===== src/rtl/ws2812_chain.sv =====
// WS2812 chain driver: one frame per start; first ws rise 2 cycles after the first pixel handshake, frame closed by a latch period.
// Pixels are pulled through a one-entry prefetch buffer (ready only while empty); a source starved for a full latch time aborts the frame.
module ws2812_chain #(
    parameter int ClkFreqMhz = 70,
    parameter int NumLeds    = 8,
    parameter int BitsPerLed = 24,
    parameter int T0hNs      = 400,
    parameter int T1hNs      = 800,
    parameter int BitNs      = 1250,
    parameter int LatchNs    = 80000
) (
    input  logic                  i_clk,
    input  logic                  i_rst,
    input  logic                  i_start,
    output logic                  o_busy,
    output logic                  o_done,
    output logic                  o_underrun,
    input  logic                  i_pix_valid,
    output logic                  o_pix_ready,
    input  logic [BitsPerLed-1:0] i_pix_data,
    output logic                  o_ws
);
    localparam int T0H    = ClkFreqMhz * T0hNs / 1000;
    localparam int T1H    = ClkFreqMhz * T1hNs / 1000;
    localparam int TBIT   = ClkFreqMhz * BitNs / 1000;
    localparam int TLATCH = ClkFreqMhz * LatchNs / 1000;
    localparam int TMAX   = (TBIT > TLATCH) ? TBIT : TLATCH;
    localparam int CW     = $clog2(TMAX + 1);
    localparam int PW     = $clog2(NumLeds + 1);
    localparam int BW     = $clog2(BitsPerLed);

    localparam logic [CW-1:0] C_T0H_M1    = CW'(T0H - 1);
    localparam logic [CW-1:0] C_T1H_M1    = CW'(T1H - 1);
    localparam logic [CW-1:0] C_TBIT_M1   = CW'(TBIT - 1);
    localparam logic [CW-1:0] C_TLATCH_M1 = CW'(TLATCH - 1);
    localparam logic [PW-1:0] C_NUM_LEDS  = PW'(NumLeds);
    localparam logic [BW-1:0] C_LAST_BIT  = BW'(BitsPerLed - 1);

    if (!(T0H > 0 && T0H < T1H && T1H < TBIT)) begin : g_bad_timing
        $error("ws2812_chain: bit timing must satisfy 0 < T0H < T1H < TBIT");
    end

    typedef enum logic [2:0] {S_IDLE, S_WAIT, S_HIGH, S_LOW, S_LATCH} state_t;

    state_t                r_state;
    logic [CW-1:0]         r_cnt;
    logic [PW-1:0]         r_fetch_left;
    logic [PW-1:0]         r_tx_left;
    logic [BW-1:0]         r_bit;
    logic [BitsPerLed-1:0] r_shift;
    logic [BitsPerLed-1:0] r_buf;
    logic                  r_buf_full;
    logic                  r_ws;
    logic                  r_busy;
    logic                  r_done;
    logic                  r_underrun;
    logic                  w_hs;
    logic                  w_high_end;

    assign o_pix_ready = r_busy && !r_buf_full && (r_fetch_left != '0);
    assign w_hs        = i_pix_valid && o_pix_ready;
    assign w_high_end  = r_shift[BitsPerLed-1] ? (r_cnt == C_T1H_M1) : (r_cnt == C_T0H_M1);

    always_ff @(posedge i_clk) begin
        if (i_rst) begin
            r_state      <= S_IDLE;
            r_cnt        <= '0;
            r_fetch_left <= '0;
            r_tx_left    <= '0;
            r_bit        <= '0;
            r_shift      <= '0;
            r_buf        <= '0;
            r_buf_full   <= 1'b0;
            r_ws         <= 1'b0;
            r_busy       <= 1'b0;
            r_done       <= 1'b0;
            r_underrun   <= 1'b0;
        end else begin
            r_done     <= 1'b0;
            r_underrun <= 1'b0;
            if (w_hs) begin
                r_buf        <= i_pix_data;
                r_buf_full   <= 1'b1;
                r_fetch_left <= r_fetch_left - 1'b1;
            end
            case (r_state)
                S_IDLE: begin
                    if (i_start) begin
                        r_state      <= S_WAIT;
                        r_busy       <= 1'b1;
                        r_fetch_left <= C_NUM_LEDS;
                        r_tx_left    <= C_NUM_LEDS;
                        r_buf_full   <= 1'b0;
                        r_cnt        <= '0;
                    end
                end
                S_WAIT: begin
                    if (r_buf_full) begin
                        r_shift    <= r_buf;
                        r_buf_full <= 1'b0;
                        r_bit      <= '0;
                        r_cnt      <= '0;
                        r_ws       <= 1'b1;
                        r_state    <= S_HIGH;
                    end else if (r_cnt == C_TLATCH_M1) begin
                        // Starved source: abort and stop pulling pixels for this frame.
                        r_underrun   <= 1'b1;
                        r_fetch_left <= '0;
                        r_cnt        <= '0;
                        r_state      <= S_LATCH;
                    end else begin
                        r_cnt <= r_cnt + 1'b1;
                    end
                end
                S_HIGH: begin
                    r_cnt <= r_cnt + 1'b1;
                    if (w_high_end) begin
                        r_ws    <= 1'b0;
                        r_state <= S_LOW;
                    end
                end
                S_LOW: begin
                    if (r_cnt == C_TBIT_M1) begin
                        r_shift <= r_shift << 1;
                        r_cnt   <= '0;
                        if (r_bit == C_LAST_BIT) begin
                            r_tx_left <= r_tx_left - 1'b1;
                            if (r_tx_left == PW'(1)) begin
                                r_state <= S_LATCH;
                            end else if (r_buf_full) begin
                                r_shift    <= r_buf;
                                r_buf_full <= 1'b0;
                                r_bit      <= '0;
                                r_ws       <= 1'b1;
                                r_state    <= S_HIGH;
                            end else begin
                                r_state <= S_WAIT;
                            end
                        end else begin
                            r_bit   <= r_bit + 1'b1;
                            r_ws    <= 1'b1;
                            r_state <= S_HIGH;
                        end
                    end else begin
                        r_cnt <= r_cnt + 1'b1;
                    end
                end
                S_LATCH: begin
                    if (r_cnt == C_TLATCH_M1) begin
                        r_done  <= 1'b1;
                        r_busy  <= 1'b0;
                        r_cnt   <= '0;
                        r_state <= S_IDLE;
                    end else begin
                        r_cnt <= r_cnt + 1'b1;
                    end
                end
                default: r_state <= S_IDLE;
            endcase
        end
    end

    assign o_ws       = r_ws;
    assign o_busy     = r_busy;
    assign o_done     = r_done;
    assign o_underrun = r_underrun;
endmodule


===== config.mk =====
export PLATFORM = asap7
export DESIGN_NAME = ws2812_chain
export DESIGN_NICKNAME = d
export VERILOG_FILES = /design/src/rtl/ws2812_chain.sv
export SDC_FILE = /design/constraint.sdc
export NUM_CORES = 1
export LEC_CHECK = 0
export BUFFER_PORTS_ARGS = -buffer_cell BUFx2_ASAP7_75t_R
export CORE_MARGIN = 3
export CORE_UTILIZATION = 60
export CORNER = BC
export DETAILED_ROUTE_END_ITERATION = 10
export PLACE_DENSITY = 0.84
export SYNTH_ARGS = -nofsm -noshare
export SYNTH_HDL_FRONTEND = slang
export SYNTH_SLANG_ARGS = --single-unit

===== constraint.sdc =====
# times in ps, capacitances in fF
create_clock -name i_clk -period 365 [get_ports i_clk]
set_clock_uncertainty 5 [all_clocks]
set_input_delay 91.25 -clock i_clk [delete_from_list [all_inputs] [get_ports i_clk]]
set_output_delay 91.25 -clock i_clk [all_outputs]
set_load 5 [all_outputs]

Word level (Yosys, flattened, before mapping):

Index checks and enable logic that the tools add are counted.

* register bits: 82
* bits of input ports: 28
* output and inout port bits: 5
* word-level logic and storage cells: 109

* $add $sub $neg: 4
* eq/ne operators: 18
* mux-type cells: 53
* bitwise operators: 2
* reductions and logical operators: 20

Operators with widths (number)
* 24-bit two-way mux: 5
* 13-bit case mux with 5 select lines: 1
* 13-bit two-way mux: 4
* 24-bit case mux with 2 select lines: 1
* 4-bit two-way mux: 7
* 3-bit two-way mux: 8
* 5-bit two-way mux: 4
* 4-bit case mux with 2 select lines: 2
* 1-bit two-way mux: 15
* 3-bit case mux with 5 select lines: 1
* 13-bit by 1-bit adder with 13-bit output, second input constant: 1
* 13-bit equality test, second input constant: 1
* 13-bit by 5-bit equality test with 1-bit output, second input constant: 1
* 13-bit by 6-bit equality test with 1-bit output, second input constant: 1
* 13-bit by 7-bit equality test with 1-bit output, second input constant: 1
* 2-bit inequality test, second input constant: 6
* 5-bit case mux with 2 select lines: 1
* 3-bit AND reduction: 3
* 4-bit AND reduction: 2
* 4-bit by 1-bit subtractor with 4-bit output, second input constant: 2
* 3-bit by 2-bit equality test with 1-bit output, second input constant: 2
* 3-bit inequality test, second input constant: 2
* 1-bit case mux with 3 select lines: 2
* 2-bit nonzero test: 3
* other kinds (18): 21

Depth between registers and ports, before layout:

Gate-level depths: netlist of run 1.

* depth after elaboration: 10
* depth in mapped cells: 8
* mapped depth without buffers: 6

Worst setup path before layout of run 1:

Ideal clock, no wire load.

* kind: input to register
* start: input i_start
* end: register r_cnt[12]
* setup time: 15.3 ps
* data arrival time: 219.4 ps
* required time: 344.7 ps
* slack: 125.4 ps
* stages: 6
* buffers on the path: 0
* cells stage by stage: INVx1 -> AO31x2 -> OR3x2 -> OR5x1 -> NAND2x1 -> AND3x1

* cells in the longest elaborated chain, start to end: 2

Ends and longest elaborated chain
* start, declared: line 14 `input logic i_start,`
* 2-bit inequality test (no line)
* 2-bit AND reduction (no line)
* end signal, assigned: line 112 `r_cnt <= r_cnt + 1'b1;`
* end signal, assigned: line 116 `r_cnt <= r_cnt + 1'b1;`
* end signal, assigned: line 145 `r_cnt <= r_cnt + 1'b1;`
* end, declared: line 46 `logic [CW-1:0] r_cnt;`

No other way between the ends.
A chain may end at the register's enable or synchronous reset.

Final worst setup path of run 1:

* start: register r_buf_full
* end: output o_pix_ready

* cells in the longest elaborated chain, start to end: 3

Ends and longest elaborated chain
* start, declared: line 52 `logic r_buf_full;`
* start signal, assigned: line 73 `r_buf_full <= 1'b0;`
* start signal, assigned: line 83 `r_buf_full <= 1'b1;`
* start signal, assigned: line 93 `r_buf_full <= 1'b0;`
* 1-bit zero test: line 60 `assign o_pix_ready = r_busy && !r_buf_full && (r_fetch_left != '0);`
* 1-bit logical AND (2 in series): line 60
* end, declared: line 19 `output logic o_pix_ready,`

No other way between the ends.

==> impl_metrics.csv, run 1 <==
group,metric,value,unit
outcome,status,"complete, no violations",
power,powerDensity,14200,mW/mm^2
worst_setup_path,cp.depth,3,
clocking,cts_sinks,82,
floorplan,rows,36,
synth,synth_fp_nets,502,
timing,min_period,323,ps
drt,viasPerCell,7.32,
power,internal_power,0.603,mW
timing,setup_violations,0,
cells_and_area,num-fill-cells,509,
global_route,track_usage,0.0520,
placed_design,dp_cells,554,
drt,initialDrtViolationCount,126,
worst_setup_path,critPathMaxFanout,12,
clocking,cts_buffers,9,
clocking,cts_hold_buf,0,
power,clkPwrFrac,0.238,
synth,synth-seq-cells,82,
synth,synth_area,60.7,sq um
flow_run,maxCapViolCount,0,
worst_setup_path,cp_slowest_cell,"DFFHQNx1",
synth,synth.avg_cell_area,0.128,sq um
synth,synthDistinctLibCells,35,
power,total_leakage_power,42.9,nW
clocking,cts_setup_buffers,0,
global_route,grt_pass1_wl,1800,um
worst_setup_path,worstSetupEndpointType,"output port",
clocking,htreeDepth,3,
floorplan,core,97.1,sq um
placed_design,io_buffers,32,
worst_setup_path,slowest_delay,57,ps
synth,synth_top_area_share,0.394,
cells_and_area,syn_to_final_growth,6.35,%
synth,yosysMostFrequentCell,"DFFHQNx1",
synth,yosysTopAreaCell,"DFFHQNx1",
synth,synthTopCellsByCount,"82 x DFFHQNx1, 52 x INVx1, 49 x OA211x2",
synth,ys_top_cells_by_area,"DFFHQNx1 39%, OA211x2 9.4%, AO21x1 5.5%, OA21x2 5.4%, NAND2x1 5.2%",
cells_and_area,drive_gt1_frac,0.353,
placed_design,dp_hpwl,784,um
timing,hold_violations,0,
worst_setup_path,critPathBufInv,2,
synth,async_flop_share,0,
power,sw_frac_of_total,0.344,
worst_setup_path,worst-r2r-cell-count,5,
cells_and_area,final_nets,521,
synth,yosys_warnings,1,
cells_and_area,layoutNonFillerInstCount,570,
worst_setup_path,path_delay_family,"buffers and inverters",
worst_setup_path,required,269,ps
floorplan,boundaryPins,33,
timing,worstMarginPinSlew,165,ps
timing,max_freq,3.10,GHz
floorplan,die-area,258,sq um
power,p_comb_frac,0.305,
power,peakVddDrop,5.94,mV
power,p_switching,0.316,mW
clocking,cts-root-buf,"BUFx2",
synth,seq_area_frac_synth,0.394,
timing,slew_headroom,0.483,
floorplan,start_util,0.625,
cells_and_area,diodes,0,
drt,first_pass_iters,4,
placed_design,place.gp.congestion,0.526,
drt,wl,1110,um
clocking,cts_resized,0,
clocking,cts_tree,"done",
worst_setup_path,arrival,227,ps
floorplan,dieWidth,16.1,um
drt,ant_nets,0,
timing,drv_slew,0,
hold_path,min_path_cells,1,
hold_path,hp-class,"reg2reg",
worst_setup_path,critPathKind,"reg2out",
synth,synth_ff_type,"DFFHQNx1",
timing,period_share,0.884,
worst_setup_path,worstSetupStartpointType,"flip-flop",
worst_setup_path,path_cells,"INVx1 > NOR3x1 > BUFx2",
global_route,grt_max_degree,48,
synth,synth_cells,474,
timing,rsz0062_at_grt,"false",
clocking,clk_pin_slew,33,ps
global_route,grt_pass1_vias,3895,
timing,tns,0,ps
power,pwr-share-seq,0.458,
drt,drc_errors,0,
floorplan,die_h,16.1,um
drt,routedWlPerCell,1.94,um
global_route,overflow,0,
clocking,clockBufferDepth,2,
drt,via_count,4173,
clocking,clk_latency,51,ps
cells by family (layout without fill, tap and decap cells):
group           count (synthesis)  in the layout  synth area share
simple gates                  160            160             0.243
compound gates                141            141             0.254
flops                          82             82             0.394
buf+inv                        81            105            0.0832
xor+xnor                       10             10            0.0264
worst reg2reg max path, stage by stage (launching register included):
cell and delay [ps]:
DFFHQNx1 66, INVx1 32, AND3x2 33, OA31x2 72, OA211x2 61, OA21x2 16
power by group through the flow:
stage	sequential, mW	combinational (mW)	clock (mW)
4_1_cts	0.420	0.279	0.221
6_report	0.421	0.280	0.218
3_3_place_gp	0.433	0.275	0
3_5_place_dp	0.434	0.278	0
2_1_floorplan	0.414	0.281	0
5_1_grt	0.423	0.293	0.230
layout by cell type (no fill, tap or decap), drive strengths merged:
cell | synthesis | final
NOR3 | 2 | 2
INV | 52 | 56
AND3 | 24 | 24
AOI221 | 1 | 1
XOR2 | 4 | 4
AND4 | 10 | 10
AND2 | 16 | 16
OR4 | 10 | 10
AND5 | 1 | 1
OAI21 | 8 | 8
AOI211 | 1 | 1
DFFHQN | 82 | 82
AO221 | 3 | 3
OR2 | 10 | 10
OA21 | 32 | 32
XNOR2 | 6 | 6
AO21 | 38 | 38
OR3 | 11 | 11
NOR2 | 35 | 35
OR5 | 5 | 5
OA31 | 1 | 1
NAND2 | 36 | 36
OAI22 | 2 | 2
OA211 | 49 | 49
AO31 | 1 | 1
AOI21 | 5 | 5
BUF | 29 | 49
area by class of cell:
| type | count | area (sq um) | share of cell area |
|---|---|---|---|
| Multi-Input combinational cell | 311 | 31.7 | 0.492 |
| Sequential cell | 82 | 23.9 | 0.371 |
| Inverter | 52 | 2.27 | 0.0353 |
| Clock inverter | 4 | 0.365 | 0.00565 |
| Clock buffer | 12 | 1.33 | 0.0206 |
| Tap cell | 72 | 2.10 | 0.0325 |
| Timing Repair Buffer | 37 | 2.83 | 0.0438 |
metrics by stage:
stage / utilization / power (mW) / hold WS (ps) / cell area, sq um / worst slack, ps
CTS: 0.664 / 0.920 / 41.5 / 64.5 / 44.1
finish: 0.664 / 0.919 / 41.6 / 64.5 / 42.2
floorplan: - / 0.695 / 38.1 / 60.7 / 125
global route: 0.664 / 0.947 / 43.7 / 64.5 / 32.4
detailed placement: 0.647 / 0.712 / 39.6 / 62.8 / 80.4
global placement: 0.647 / 0.708 / 40.1 / 62.8 / 84.7
state kept, by name, summed over array words and instances (netlist names), 3 cells and up:
name          count
r_tx_left         4
r_buf            24
r_cnt            13
r_shift          24
r_fetch_left      4
r_state           3
r_bit             5
layer usage:
layer	global-route usage	vias to the layer above	routed length (um)
M1	-	1680	-
M2	0.106	2240	408
M3	0.103	204	546
M4	0.0213	49	86
M5	0.0236	0	66
M6	0	0	0
M7	0	-	0
path summary, 6_finish.rpt:
check | endpoint | from | slack [ps]
max | o_pix_ready | r_buf_full$_SDFF_PP0_ | 42
min | r_bit[4]$_SDFFE_PP0P_ | r_bit[4]$_SDFFE_PP0P_ | 42
max reg2reg | r_shift[19]$_SDFFE_PP0P_ | r_state[0]$_SDFFE_PP0P_ | 71
min reg2reg | r_bit[4]$_SDFFE_PP0P_ | r_bit[4]$_SDFFE_PP0P_ | 42
Note: power is estimated with default switching activity, not from simulation.
==> inputs of run 2 (changes only) <==
CORE_ASPECT_RATIO = 1.2   (was unset)
==> impl_metrics.csv, run 2 (synthesis results as in run 1) <==
group,metric,value,unit
drt,viasPerCell,7.19,
global_route,grt_pass1_wl,1740,um
cells_and_area,final_nets,521,
timing,slew_headroom,0.532,
floorplan,dieWidth,15.2,um
timing,drv_slew,0,
clocking,cts_sinks,82,
cells_and_area,diodes,0,
timing,rsz0062_at_grt,"false",
clocking,cts_setup_buffers,0,
cells_and_area,reg_top3,"r_buf (24), r_shift (24), r_cnt (13)",
power,power,0.907,mW
power,powerDensity,14000,mW/mm^2
worst_setup_path,worstSetupEndpointType,"output port",
clocking,cts_hold_buf,0,
global_route,grt_pass1_vias,3788,
flow_run,maxCapViolCount,0,
worst_setup_path,worstSetupStartpointType,"flip-flop",
global_route,track_usage,0.0507,
timing,hold_violations,0,
power,total_leakage_power,42.9,nW
clocking,clockBufferDepth,2,
global_route,overflow,0,
drt,initialDrtViolationCount,120,
floorplan,start_util,0.631,
clocking,clk_pin_slew,27,ps
floorplan,core,96.1,sq um
cells_and_area,syn_to_final_growth,6.51,%
drt,ant_nets,0,
power,peakVddDrop,4.13,mV
worst_setup_path,required,269,ps
drt,first_pass_iters,4,
floorplan,die-area,258,sq um
outcome,status,"complete, no violations",
hold_path,hp-class,"reg2reg",
cells_and_area,drive_gt1_frac,0.353,
clocking,cts_buffers,9,
worst_setup_path,arrival,215,ps
placed_design,io_buffers,32,
clocking,htreeDepth,3,
clocking,cts_tree,"done",
floorplan,boundaryPins,33,
timing,worstMarginPinSlew,150,ps
drt,wl,1090,um
timing,min_period,311,ps
floorplan,rows,39,
cells_and_area,final_common_cell,"DFFHQNx1",
hold_path,hold_end,"r_bit[4]$_SDFFE_PP0P_",
timing,max_freq,3.21,GHz
placed_design,dp_hpwl,768,um
drt,drc_errors,0,
clocking,clk_latency,48,ps
worst_setup_path,r2r-end,"r_shift[5]$_SDFFE_PP0P_",
drt,via_count,4142,
clocking,cts-root-buf,"BUFx2",
timing,fin_ws,53.9,ps
worst_setup_path,worst-r2r-cell-count,7,
timing,period_share,0.852,
worst_setup_path,critPathMaxFanout,10,
worst_setup_path,reg2reg_from,"r_state[0]$_SDFFE_PP0P_",
clocking,cts_resized,0,
hold_path,min-delay-start,"r_bit[4]$_SDFFE_PP0P_",
cells_and_area,layoutNonFillerInstCount,576,
global_route,grt_max_degree,48,
placed_design,dpl_worst_slack,85.8,ps
drt,routedWlPerCell,1.89,um
worst_setup_path,rrSetupSlack,83,ps
timing,setup_violations,0,
hold_path,min_path_cells,1,
worst_setup_path,critPathKind,"reg2out",
placed_design,dp_cells,560,
cells_and_area,mostFrequentLayoutCells,"82 x DFFHQNx1, 52 x INVx1, 49 x OA211x2",
floorplan,die_h,17.0,um
timing,tns,0,ps
placed_design,place.gp.congestion,0.521,
==> run 2: critical path: stages (launching register included) <==
cell and delay, ps:
DFFHQNx1 56, INVx1 36, NOR3x1 42, BUFx2 31
==> run 2: report_power, final <==
group	internal (mW)	total [mW]	switching [mW]
sequential	0.384	0.420	0.0364
combinational	0.126	0.278	0.152
clock	0.0963	0.209	0.112
total	0.606	0.907	0.300
==> run 2: through the flow <==
stage	hold slack, ps	area (sq um)	util
floorplan	38.1	60.7	-
global placement	39.9	63.0	0.656
detailed placement	40.5	63.0	0.656
CTS	41.8	64.6	0.672
finish	41.6	64.6	0.672
global route	43.6	64.6	0.672
==> run 2: how the worst max path moves through the flow <==
stage	startpoint	to	slack, ps	depth (start not counted)
final	r_buf_full$_SDFF_PP0_	o_pix_ready	54	3
after global routing	r_buf_full$_SDFF_PP0_	o_pix_ready	42	3
after CTS	r_buf_full$_SDFF_PP0_	o_pix_ready	53	3
after detailed placement	r_state[0]$_SDFFE_PP0P_	r_shift[9]$_SDFFE_PP0P_	86	7
after global placement	r_state[0]$_SDFFE_PP0P_	r_shift[6]$_SDFFE_PP0P_	90	7
after floorplan	i_start	r_cnt[12]$_SDFFE_PP0P_	125	6
==> run 2: final cells by class <==
class	instances	area, sq um
clock buffer	16	1.62
fill	491	31.5
inverter	52	2.27
multi-input combinational	311	31.7
sequential	82	23.9
tap	78	2.27
timing repair buffer	37	2.83
==> run 2: layer usage <==
metal | up-vias | GRT usage | share of wire | wire, um
M7 | - | 0 | 0 | 0
M5 | 0 | 0.0241 | 0.054 | 59
M3 | 234 | 0.0989 | 0.49 | 531
M1 | 1680 | - | - | -
M2 | 2181 | 0.108 | 0.37 | 399
M6 | 0 | 0 | 0 | 0
M4 | 47 | 0.0161 | 0.090 | 98
==> inputs of run 3 (changes only) <==
CAP_MARGIN = 10   (was unset)
GPL_TIMING_DRIVEN = 0   (was unset)
==> impl_metrics.csv, run 3 (synthesis results as in run 1) <==
group,metric,value,unit
drt,drc_errors,0,
worst_setup_path,worstSetupStartpointType,"flip-flop",
clocking,cts_setup_buffers,0,
cells_and_area,seqCellArea,23.9,sq um
power,p_switching,0.324,mW
timing,worstMarginPinSlew,51.9,ps
timing,setup_violations,0,
cells_and_area,drive_gt1_frac,0.383,
clocking,clk_latency,50,ps
clocking,clockBufferDepth,2,
drt,viasPerCell,7.05,
drt,via_count,4230,
cells_and_area,final_common_cell,"DFFHQNx1",
placed_design,dpl_worst_slack,91.5,ps
clocking,cts-root-buf,"BUFx2",
power,sw_frac_of_total,0.357,
global_route,track_usage,0.0543,
power,clkPwrFrac,0.204,
cells_and_area,final_nets,545,
timing,period_share,0.918,
drt,dr_wl_m3,566,um
worst_setup_path,arrival,239,ps
timing,drv_slew,0,
drt,ant_nets,0,
cells_and_area,num-fill-cells,484,
clocking,cts_sinks,82,
global_route,grt_max_degree,15,
clocking,cts_hold_buf,0,
worst_setup_path,r2r-end,"r_buf[15]$_SDFFE_PP0P_",
cells_and_area,diodes,0,
placed_design,place.gp.congestion,0.551,
power,peakVddDrop,3.38,mV
timing,max_freq,2.99,GHz
global_route,grt_pass1_vias,4069,
drt,routedWlPerCell,1.92,um
hold_path,min-delay-start,"r_bit[4]$_SDFFE_PP0P_",
placed_design,io_buffers,32,
drt,routed-wl-m4,93,um
hold_path,hp-class,"reg2reg",
worst_setup_path,reg2reg_from,"r_buf_full$_SDFF_PP0_",
floorplan,rows,39,
timing,slew_headroom,0.838,
drt,initialDrtViolationCount,109,
timing,tns,0,ps
worst_setup_path,rrSetupSlack,125,ps
cells_and_area,multi_input_area,31.7,sq um
placed_design,dp_hpwl,864,um
floorplan,die-area,258,sq um
power,pwr-share-seq,0.443,
worst_setup_path,worst-r2r-cell-count,6,
outcome,status,"complete, no violations",
power,powerDensity,13600,mW/mm^2
power,power,0.908,mW
worst_setup_path,required,269,ps
clocking,cts_buffers,9,
drt,top_layer,"M5",
power,internal_power,0.584,mW
power,total_leakage_power,45.0,nW
timing,fin_ws,30.0,ps
power,p_comb_frac,0.353,
drt,first_pass_iters,4,
hold_path,min_path_cells,1,
clocking,cts_tree,"done",
cells_and_area,final_cell_area,66.6,sq um
floorplan,die_h,17.0,um
timing,min_period,335,ps
worst_setup_path,critPathKind,"reg2out",
clocking,htreeDepth,3,
cells_and_area,final_core_util,0.693,
floorplan,dieWidth,15.2,um
drt,wirelength_m2,433,um
hold_path,hold_end,"r_bit[4]$_SDFFE_PP0P_",
timing,rsz0062_at_grt,"false",
global_route,grt_pass1_wl,1850,um
floorplan,core,96.1,sq um
cells_and_area,syn_to_final_growth,9.81,%
placed_design,placed_cell_area,65.3,sq um
flow_run,maxCapViolCount,0,
clocking,cts_resized,0,
drt,wl,1150,um
clocking,clk_pin_slew,30,ps
cells_and_area,mostFrequentLayoutCells,"82 x DFFHQNx1, 59 x BUFx2, 52 x INVx1",
timing,hold_violations,0,
floorplan,start_util,0.631,
worst_setup_path,critPathMaxFanout,10,
worst_setup_path,worstSetupEndpointType,"output port",
global_route,overflow,0,
floorplan,boundaryPins,33,
cells_and_area,reg_top3,"r_buf (24), r_shift (24), r_cnt (13)",
[run 3: cell count changes in the layout (fill, tap and decap cells not counted), sizes merged]
cell  before  now
BUF       53   72
INV       52   57
[run 3: layout make-up]
class	count	share of cell area
multi-input cells	311	0.476
flip-flops and latches	82	0.359
plain buffers	29	0.0416
repair buffers	32	0.0350
inverters	52	0.0341
well taps	78	0.0341
clock buffers	11	0.0134
clock inverters	5	0.00678
[run 3: worst max-delay path: stages, from the launching register on]
cell	delay, ps
DFFHQNx1	56
INVx1	34
NOR3x1	37
BUFx2	32
BUFx2	24
[run 3: power by group through the flow]
stage / sequential (mW) / combinational, mW / clock (mW)
CTS: 0.402 / 0.319 / 0.185
global route: 0.404 / 0.334 / 0.197
global placement: 0.416 / 0.314 / 0
finish: 0.402 / 0.321 / 0.185
detailed placement: 0.416 / 0.318 / 0
floorplan: 0.414 / 0.281 / 0
[run 3: metal layers]
layer  GRT usage  vias up
M3         0.109      195
M2         0.114     2258
M1             -     1728
M6             0        0
M5        0.0224        0
M4        0.0191       49
M7             0        -
[run 3: through the flow]
| step | cells | hold slack, ps |
|---|---|---|
| 2_1_floorplan | 474 | 38.1 |
| 5_1_grt | 600 | 44.9 |
| 3_3_place_gp | 584 | 39.6 |
| 3_5_place_dp | 584 | 39.7 |
| 6_report | 600 | 41.5 |
| 4_1_cts | 600 | 41.5 |
[run 3: how the worst max path moves through the flow]
| stage | to | start | depth (start not counted) |
|---|---|---|---|
| floorplan | r_cnt[12]$_SDFFE_PP0P_ | i_start | 6 |
| global placement | o_pix_ready | r_buf_full$_SDFF_PP0_ | 4 |
| detailed placement | o_pix_ready | r_buf_full$_SDFF_PP0_ | 4 |
| CTS | o_pix_ready | r_buf_full$_SDFF_PP0_ | 4 |
| global route | o_pix_ready | r_buf_full$_SDFF_PP0_ | 4 |
| finish | o_pix_ready | r_buf_full$_SDFF_PP0_ | 4 |
